`config.mk`:
```
export PLATFORM = ihp-sg13g2
export DESIGN_NAME = ttl_scan_decoder
export DESIGN_NICKNAME = d
export VERILOG_FILES = /design/src/rtl/ttl_scan_decoder.sv
export SDC_FILE = /design/constraint.sdc
export NUM_CORES = 1
export LEC_CHECK = 0
export BUFFER_PORTS_ARGS = -buffer_cell sg13g2_buf_2
export CAP_MARGIN = 0
export CELL_PAD_IN_SITES_DETAIL_PLACEMENT = 0
export CELL_PAD_IN_SITES_GLOBAL_PLACEMENT = 1
export CORE_AREA = 24 24 87 90
export DETAILED_ROUTE_END_ITERATION = 12
export DIE_AREA = 0 0 111 114
export PLACE_DENSITY_LB_ADDON = 0.1
export SYNTH_ARGS = -nofsm -noshare
export SYNTH_HDL_FRONTEND = slang
export SYNTH_SLANG_ARGS = --single-unit
```
`constraint.sdc`:
```
create_clock -name Clk -period 0.8 [get_ports Clk]
set_input_delay 0.04 -clock Clk [delete_from_list [all_inputs] [get_ports Clk]]
set_output_delay 0.04 -clock Clk [all_outputs]
set_load 0.01 [all_outputs]
```
`src/rtl/ttl_scan_decoder.sv`:
```
// Scanning multi-block decoder: one registered select address shared by BLOCKS
// active-low one-hot decoders, loadable from A or auto-incremented with wrap.
module ttl_scan_decoder #(
    parameter int BLOCKS     = 2,
    parameter int WIDTH_OUT  = 4,
    parameter int WIDTH_IN   = $clog2(WIDTH_OUT),
    parameter int DELAY_RISE = 0,
    parameter int DELAY_FALL = 0
) (
    input  logic                        Clk,
    input  logic                        Clear,
    input  logic                        Load,
    input  logic                        Scan,
    input  logic [WIDTH_IN-1:0]         A,
    input  logic [BLOCKS-1:0]           Enable_bar,
    output logic [BLOCKS*WIDTH_OUT-1:0] Y_2D,
    output logic [WIDTH_IN-1:0]         Index,
    output logic                        Carry,
    output logic                        Load_error
);

    localparam logic [WIDTH_IN-1:0] LAST  = WIDTH_IN'(WIDTH_OUT - 1);
    localparam logic [WIDTH_IN:0]   COUNT = (WIDTH_IN + 1)'(WIDTH_OUT);

    logic [WIDTH_IN-1:0]         addr;
    logic                        load_error_q;
    logic                        a_in_range;
    logic                        at_last;
    logic                        carry_c;
    logic [WIDTH_OUT-1:0]        y_blk [BLOCKS];
    logic [BLOCKS*WIDTH_OUT-1:0] y_pack;

    // The extra MSB lets the range test see A >= WIDTH_OUT even when WIDTH_OUT is 2**WIDTH_IN.
    assign a_in_range = {1'b0, A} < COUNT;
    assign at_last    = (addr == LAST);
    assign carry_c    = Scan & ~Load & at_last;

    always_ff @(posedge Clk or posedge Clear) begin
        if (Clear) begin
            addr         <= '0;
            load_error_q <= 1'b0;
        end else if (Load) begin
            if (a_in_range) begin
                addr         <= A;
                load_error_q <= 1'b0;
            end else begin
                load_error_q <= 1'b1;
            end
        end else begin
            load_error_q <= 1'b0;
            if (Scan) begin
                addr <= at_last ? '0 : addr + 1'b1;
            end
        end
    end

    always_comb begin
        for (int b = 0; b < BLOCKS; b++) begin
            for (int i = 0; i < WIDTH_OUT; i++) begin
                y_blk[b][i] = !(!Enable_bar[b] && (addr == WIDTH_IN'(i)));
            end
        end
    end

    // PACK_ARRAY: block b lands on bits [b*WIDTH_OUT +: WIDTH_OUT].
    always_comb begin
        y_pack = '1;
        for (int b = 0; b < BLOCKS; b++) begin
            y_pack[b*WIDTH_OUT +: WIDTH_OUT] = y_blk[b];
        end
    end

    generate
        if (DELAY_RISE == 0 && DELAY_FALL == 0) begin : g_nodelay
            assign Y_2D       = y_pack;
            assign Index      = addr;
            assign Carry      = carry_c;
            assign Load_error = load_error_q;
        end else begin : g_delay
            assign #(DELAY_RISE, DELAY_FALL) Y_2D       = y_pack;
            assign #(DELAY_RISE, DELAY_FALL) Index      = addr;
            assign #(DELAY_RISE, DELAY_FALL) Carry      = carry_c;
            assign #(DELAY_RISE, DELAY_FALL) Load_error = load_error_q;
        end
    endgenerate

endmodule

```
==> results.cfg, run 1 <==
[detailed_routing]
wire_per_inst_um = 26.57
via_per_inst = 4.696
drt-initial-drc-count = 6
wl_metal4_um = 3
wl_metal3_um = 715
drc = 0
routed_wl_um = 1222
antenna_left = 0
wl_metal2_um = 503
dr.pass1.iters = 2
vias = 216

[cts]
cts_tree = built
clock-sinks = 2
worstSkewPairLatency_ns = 0.13
clk_path_buf_depth = 2
cts_buffers = 3
cts-root-buf = buf_2
path_clk_slew_ns = 0.02
htree_levels = 1

[synthesis]
synthFlopType = dfrbpq_1
synth_top_cell_by_area = dfrbpq_1
yosysMostFrequentCell = nand2b_1
seq_area_frac_synth_pct = 31.58
synth-simple-area-share_pct = 45.03
yosys_warnings = 1
synth-xor-area-share_pct = 9.357
synth.net_count = 34
yosys-mux-area-fraction_pct = 0
syn_avg_cell_area_sq_um = 11.93
synthTopCellsByCount = nand2b_1 (6), nand2_1 (3)
synth.area.top_cells = dfrbpq_1 (32%), nand2b_1 (18%), nand2_1 (7.0%)
synth_comb_area_leader = simple AND/OR/NAND/NOR gates
yosysUniqueCellTypes = 14
synth-compound-area-share_pct = 5.848
synth_top_area_share_pct = 31.58
syn_area_sq_um = 310.3
ys_ff_latch = 2
syn_inst = 26

[sta]
hold_viol = 0
drv_slew = 0
setup_viol = 0
fin_crit_sh_pct = 87.54
rsz0062_at_grt = false
final.setup.tns_ns = 0
max-slew-margin-rel_pct = 96.50
fin_skew_ns = 0.0007060
whs_ns = 0.07992
tightest_slew_ns = 0.08766
drv_fanout = 0
min_period_ns = 0.7003
setup_slack_ns = 0.09972
max_freq_mhz = 1428

[worst_setup_path]
critical_path_class = register to primary output
critical_path.top_delay_family = flip-flops
path_max_fanout = 7
end_kind = primary output
critical_path_required_ns = 0.76
crit_chain = nor2b_1 -> nand2b_1 -> buf_2
critPathArrivalTime_ns = 0.66
critPathMaxStageDelay_ns = 0.23
critPathBufInv = 1
critPathLaunchType = register
cpMaxStageDelayCell = dfrbpq_2

[final_layout]
nNetsFinal = 56
antenna_cells = 0
largest_reg_flops = 2
layout-drive-gt1-share_pct = 56.52
final_core_util_pct = 13.26
synthToLayoutAreaGrowth_pct = 62.57

[power_and_ir_drop]
comb_power_share_pct = 28.5
p_seq_share_pct = 43.2
p_per_area_nw_per_um2 = 776.1
p_leak_nw = 205.0
p_total_mw = 0.3915
p_sw_share_pct = 26.84
irDropWorstVdd_uv = 1731
power.share.clock_pct = 28.2
p_int_mw = 0.2862
power_switching_mw = 0.1051

[placement]
io_buffers = 18
place_ws_ns = 0.1451
gp_congestion = 0.5236
dp_hpwl_um = 1055

[floorplanning]
taps = 0
core_sq_um = 3803
initial_utilization_pct = 8.158
rows = 16
ios = 20
dieWidth_um = 111
die-area_sq_um = 12650
chipHeight_um = 114

[global_routing]
grt_pass1_wl_um = 1800
track_usage_pct = 1.487
grt_pass1_vias = 238
overflow = 0
grt_max_degree = 8
antenna_found_initial = 0

[hold_path]
hp-class = input pin to register

[outcome]
outcome = completed

[run]
maxCapViolations = 0
-- per-stage QoR --
| stage | cells | instance area, sq um |
|---|---|---|
| 2_1_floorplan | 26 | 310.3 |
| 3_3_place_gp | 43 | 466.3 |
| 3_5_place_dp | 43 | 466.3 |
| 4_1_cts | 46 | 497.1 |
| 5_1_grt | 46 | 504.4 |
| 6_report | 46 | 504.4 |
-- repair_timing --
action                                  in CTS  in global routing
endpoints found under the setup margin       1                  5
pin swaps                                    0                  0
hold buffers                                 0                  0
setup buffers                                0                  0
gates resized for setup                      1                  3
-- area by class of cell --
type	count	area, sq um
clock buffers	3	27.22
fillers	303	3299
inverters	2	10.89
multi-input cells	20	194.1
flip-flops and latches	2	101.6
tie cells	1	7.258
repair buffers	18	163.3
-- worst paths after layout --
path	start	end	cells past startpoint	slack (ns)
min in group asynchronous	Clear	Index[1]$_DFFE_PP0P_	2	0.13
max in group asynchronous	Clear	Index[0]$_DFFE_PP0P_	2	0.65
max	Index[0]$_DFFE_PP0P_	Y_2D[1]	3	0.1
min reg2reg	Index[1]$_DFFE_PP0P_	Index[1]$_DFFE_PP0P_	2	0.41
max reg2reg	Index[0]$_DFFE_PP0P_	Index[1]$_DFFE_PP0P_	3	0.20
min	A[0]	Index[0]$_DFFE_PP0P_	3	0.08
-- worst reg2reg max path: stages, from the launching register on --
cell and delay, ns:
dfrbpq_2 0.23, nand2_2 0.06, xor2_1 0.10, o21ai_1 0.08
-- power by group through the flow --
stage	registers (mW)	logic, mW	clock network, mW
after floorplan	0.164	0.0521	0
after global placement	0.165	0.116	0
after detailed placement	0.166	0.112	0
after CTS	0.167	0.113	0.115
after global routing	0.174	0.128	0.117
final	0.169	0.112	0.110
-- cell usage in the layout (no fill, tap or decap) --
master | netlist | final
nor3_1 | 1 | 1
nand2b_1 | 6 | 6
dfrbpq_2 | 0 | 2
buf_2 | 0 | 21
nor2_1 | 1 | 1
xor2_1 | 1 | 1
nor2b_1 | 2 | 1
o21ai_1 | 2 | 2
inv_1 | 2 | 2
nor2b_2 | 0 | 1
nand2_1 | 3 | 2
xnor2_1 | 1 | 1
tielo | 1 | 1
nand2_2 | 1 | 2
or2_1 | 2 | 2
-- per-layer routing --
metal	part of all wire, %	GRT usage (%)	vias up
Metal5	0	0	-
Metal2	41	3.201	96
Metal4	0.25	0	0
Metal3	59	2.785	2
Metal1	-	-	118
-- kinds of logic after synthesis --
| logic type | Yosys count |
|---|---|
| flops | 2 |
| xor+xnor | 2 |
| simple gates | 16 |
| other cells | 1 |
| buf+inv | 3 |
| compound gates | 2 |
No activity file was read; power rests on OpenSTA's default activity.
==> run 2, diff against run 1 <==
- PLACE_DENSITY: unset -> 0.4
- PLACE_DENSITY_LB_ADDON: 0.1 -> unset
- REMOVE_ABC_BUFFERS: unset -> 1
==> results.cfg, run 2 (synthesis results as in run 1) <==
[detailed_routing]
routed_wl_um = 1260
dr.pass1.iters = 2
antenna_left = 0
wl_metal4_um = 0
via_per_inst = 4.152
drt-initial-drc-count = 14
drc = 0
wire_per_inst_um = 27.39
wl_metal3_um = 577
wl_metal2_um = 682
vias = 191

[sta]
min_period_ns = 0.6943
setup_viol = 0
max_freq_mhz = 1440
max-slew-margin-rel_pct = 96.10
fin_crit_sh_pct = 86.79
rsz0062_at_grt = false
final.setup.tns_ns = 0
drv_fanout = 0
tightest_slew_ns = 0.09769
drv_slew = 0
hold_viol = 0
fin_skew_ns = 0.0005312

[final_layout]
synthToLayoutAreaGrowth_pct = 60.23
final_common_cell = buf_2
layout-drive-gt1-share_pct = 52.17
final_core_util_pct = 13.07
nNetsFinal = 56
antenna_cells = 0
largest_reg_flops = 2
mostFrequentLayoutCells = buf_2 (21), nand2b_1 (6), nand2_1 (3)

[global_routing]
grtUsagemetal4_pct = 0
overflow = 0
grt_pass1_wl_um = 1764
grt_pass1_vias = 227
grt.busiest_layer = Metal2
antenna_found_initial = 0
grt_max_degree = 8
use_metal3_pct = 2.444
grtUsagemetal2_pct = 3.741
track_usage_pct = 1.504

[worst_setup_path]
reg2regPathDepth = 3
path_max_fanout = 7
critical_path_class = register to primary output
critPathLaunchType = register
critPathArrivalTime_ns = 0.65
critPathBufInv = 1
cpMaxStageDelayCell = dfrbpq_2
crit_chain = nor2b_1 -> nand2b_1 -> buf_2
critical_path.top_delay_family = flip-flops
critical_path_required_ns = 0.76
rr_startpoint = Index[0]$_DFFE_PP0P_
end_kind = primary output
reg2reg_slack_ns = 0.22
r2r_end = Index[1]$_DFFE_PP0P_
critPathMaxStageDelay_ns = 0.22

[cts]
cts-root-buf = buf_2
cts_tree = built
cts_buffers = 3
clk_path_buf_depth = 2
path_clk_slew_ns = 0.02
cts_setup_buffers = 0
worstSkewPairLatency_ns = 0.13
clock-sinks = 2
htree_levels = 1

[floorplanning]
core_sq_um = 3803
die-area_sq_um = 12650
ios = 20
taps = 0
dieWidth_um = 111
rows = 16
chipHeight_um = 114
initial_utilization_pct = 8.158

[placement]
gp_congestion = 0.5079
dp_hpwl_um = 1113
io_buffers = 18

[hold_path]
hold_depth = 3
min_to = Index[1]$_DFFE_PP0P_
hp-class = input pin to register
hold_start = A[1]

[power_and_ir_drop]
p_total_mw = 0.3861
irDropWorstVdd_uv = 1997
p_leak_nw = 204.0
p_per_area_nw_per_um2 = 776.5

[run]
maxCapViolations = 0

[outcome]
outcome = completed
-- run 2: per-stage QoR --
stage	setup slack (ns)	hold slack [ns]	instance area [sq um]	cells
6_report	0.1057	0.07855	497.1	46
5_1_grt	0.01358	0.08629	497.1	46
4_1_cts	0.03310	0.07807	493.5	46
3_5_place_dp	0.1632	0.2179	466.3	43
3_3_place_gp	0.1804	0.2159	466.3	43
2_1_floorplan	0.1953	0.1193	303.0	25
-- run 2: metal layers --
layer | share of wire [%] | vias to the layer above
Metal1 | - | 118
Metal2 | 54 | 73
Metal5 | 0 | -
Metal3 | 46 | 0
Metal4 | 0 | 0
-- run 2: worst max path at each step --
stage	start	endpoint	slack (ns)	cells past startpoint
6_report	Index[0]$_DFFE_PP0P_	Y_2D[1]	0.11	3
5_1_grt	Index[0]$_DFFE_PP0P_	Carry	0.01	3
4_1_cts	Index[0]$_DFFE_PP0P_	Carry	0.03	3
3_5_place_dp	Index[0]$_DFFE_PP0P_	Index[1]$_DFFE_PP0P_	0.16	3
3_3_place_gp	Index[0]$_DFFE_PP0P_	Index[1]$_DFFE_PP0P_	0.18	3
2_1_floorplan	Index[0]$_DFFE_PP0P_	Index[1]$_DFFE_PP0P_	0.20	3
-- run 2: tightest hold or removal path, delay by kind of cell --
kind            cells  cell delay (ns)
simple gates        1             0.04
buf+inv             1             0.06
compound gates      1             0.04
-- run 2: area by class of cell --
class | instances | area [sq um]
sequential | 2 | 101.6
fill | 305 | 3306
timing repair buffer | 18 | 163.3
clock buffer | 3 | 27.22
inverter | 2 | 10.89
tie | 1 | 7.258
multi-input combinational | 20 | 186.9
-- run 2: where the power goes --
group | switching [mW] | internal, mW
logic | 0.0513 | 0.0574
registers | 0.0142 | 0.153
clock network | 0.0370 | 0.0727
-- run 2: timing repair --
item                       CTS  global route
resized for setup            0             2
hold buffers                 0             0
setup endpoints to repair    0             5
==> run 3, diff against run 2 <==
- PLACE_DENSITY: 0.4 -> 0.35
- SLEW_MARGIN: unset -> 5
- clock period: 0.8 -> 0.89 ns (I/O delays scaled with it)
==> results.cfg, run 3 (synthesis results as in run 1) <==
[sta]
final.setup.tns_ns = 0
rsz0062_at_grt = false
tightest_slew_ns = 0.1345
max-slew-margin-rel_pct = 94.64
drv_fanout = 0
drv_slew = 0
setup_viol = 0
fin_crit_sh_pct = 85.31
fin_skew_ns = 0.0009333
hold_viol = 0
max_freq_mhz = 1317
min_period_ns = 0.7592

[placement]
io_buffers = 18
gp_congestion = 0.5321
place_area_sq_um = 466.3
dp_hpwl_um = 1055

[cts]
clock-sinks = 2
cts_buffers = 3
cts_resized = 0
clk_path_buf_depth = 2
path_clk_slew_ns = 0.02
worstSkewPairLatency_ns = 0.13
cts-root-buf = buf_2
cts_tree = built
cts_setup_buffers = 0
ctsHoldBuffers = 0
htree_levels = 1

[global_routing]
grt_max_degree = 8
grtUsagemetal4_pct = 0
overflow = 0
antenna_found_initial = 0
use_metal3_pct = 3.126
grt_pass1_vias = 259
track_usage_pct = 1.545
grt_pass1_wl_um = 1843
grt.busiest_layer = Metal3
grtUsagemetal2_pct = 3.008

[final_layout]
mostFrequentLayoutCells = buf_2 (21), nand2b_1 (6), nand2_1 (3)
fillers = 306
design_area_sq_um = 493.5
final_common_cell = buf_2
antenna_cells = 0
largest_reg_flops = 2
final_core_util_pct = 12.98
layout-drive-gt1-share_pct = 47.83
synthToLayoutAreaGrowth_pct = 59.06
multi_input_area_sq_um = 186.9
register_area_sq_um = 97.98
nNetsFinal = 56

[power_and_ir_drop]
p_per_area_nw_per_um2 = 697.6
p_leak_nw = 204.7
power_switching_mw = 0.09297
comb_power_share_pct = 28.8
p_int_mw = 0.2511
power.share.clock_pct = 28.6
irDropWorstVdd_uv = 1881
p_seq_share_pct = 42.6
p_sw_share_pct = 27.01

[floorplanning]
dieWidth_um = 111
initial_utilization_pct = 8.158
rows = 16
chipHeight_um = 114
ios = 20
core_sq_um = 3803
die-area_sq_um = 12650
taps = 0

[worst_setup_path]
cpMaxStageDelayCell = dfrbpq_1
end_kind = primary output
crit_chain = nor2b_1 -> nand2b_1 -> buf_2
critical_path_required_ns = 0.85
critPathLaunchType = register
path_max_fanout = 7
critPathArrivalTime_ns = 0.71
critical_path_class = register to primary output
critPathMaxStageDelay_ns = 0.25

[detailed_routing]
antenna_left = 0
wl_metal3_um = 738
wire_per_inst_um = 27.07
drc = 0
dr.pass1.iters = 2
wl_metal2_um = 506
drt-initial-drc-count = 21
routed_wl_um = 1245
vias = 226
via_per_inst = 4.913
wl_metal4_um = 0

[run]
maxCapViolations = 0

[hold_path]
hp-class = input pin to register

[outcome]
outcome = completed
==> run 3: cell types whose count changed in the layout (fill, tap and decap cells not counted) <==
cell      delta
dfrbpq_1     +2
dfrbpq_2     -2
==> run 3: final timing paths <==
kind	to	cells past startpoint	start	slack [ns]
worst min-delay path	Index[1]$_DFFE_PP0P_	3	A[1]	0.08
worst max register to register	Index[1]$_DFFE_PP0P_	3	Index[0]$_DFFE_PP0P_	0.27
min in group asynchronous	Index[1]$_DFFE_PP0P_	2	Clear	0.13
worst min register to register	Index[1]$_DFFE_PP0P_	2	Index[1]$_DFFE_PP0P_	0.43
worst max-delay path	Y_2D[5]	3	Index[0]$_DFFE_PP0P_	0.13
max in group asynchronous	Index[0]$_DFFE_PP0P_	2	Clear	0.74
==> run 3: final cells by class <==
class | count | area share, %
Multi-Input combinational cell | 20 | 37.87
Timing Repair Buffer | 18 | 33.09
Sequential cell | 2 | 19.85
Clock buffer | 3 | 5.515
Inverter | 2 | 2.206
Tie cell | 1 | 1.471
==> run 3: critical path: cells and delay by family, from the launching register on <==
kind	cells	cell delay (ns)
buf+inv	1	0.09
flops	1	0.25
simple gates	2	0.25
==> run 3: metal layers <==
metal / up-vias / share of wire [%]
Metal5: - / 0
Metal1: 118 / -
Metal3: 0 / 59
Metal2: 108 / 41
Metal4: 0 / 0
==> run 3: power by group through the flow <==
stage / clock [mW] / sequential (mW) / combinational (mW)
global route: 0.110 / 0.148 / 0.114
finish: 0.0985 / 0.147 / 0.0991
global placement: 0 / 0.147 / 0.103
floorplan: 0 / 0.148 / 0.0460
CTS: 0.101 / 0.148 / 0.102
detailed placement: 0 / 0.148 / 0.102
==> run 3: through the flow <==
step / total power, mW / setup WS, ns / hold slack, ns / std cells
after floorplan: 0.1935 / 0.2853 / 0.1254 / 25
after global placement: 0.2501 / 0.2677 / 0.2137 / 43
after detailed placement: 0.2499 / 0.2508 / 0.2131 / 43
after CTS: 0.3512 / 0.1070 / 0.07331 / 46
after global routing: 0.3726 / 0.03847 / 0.08265 / 46
final: 0.3443 / 0.1308 / 0.07736 / 46
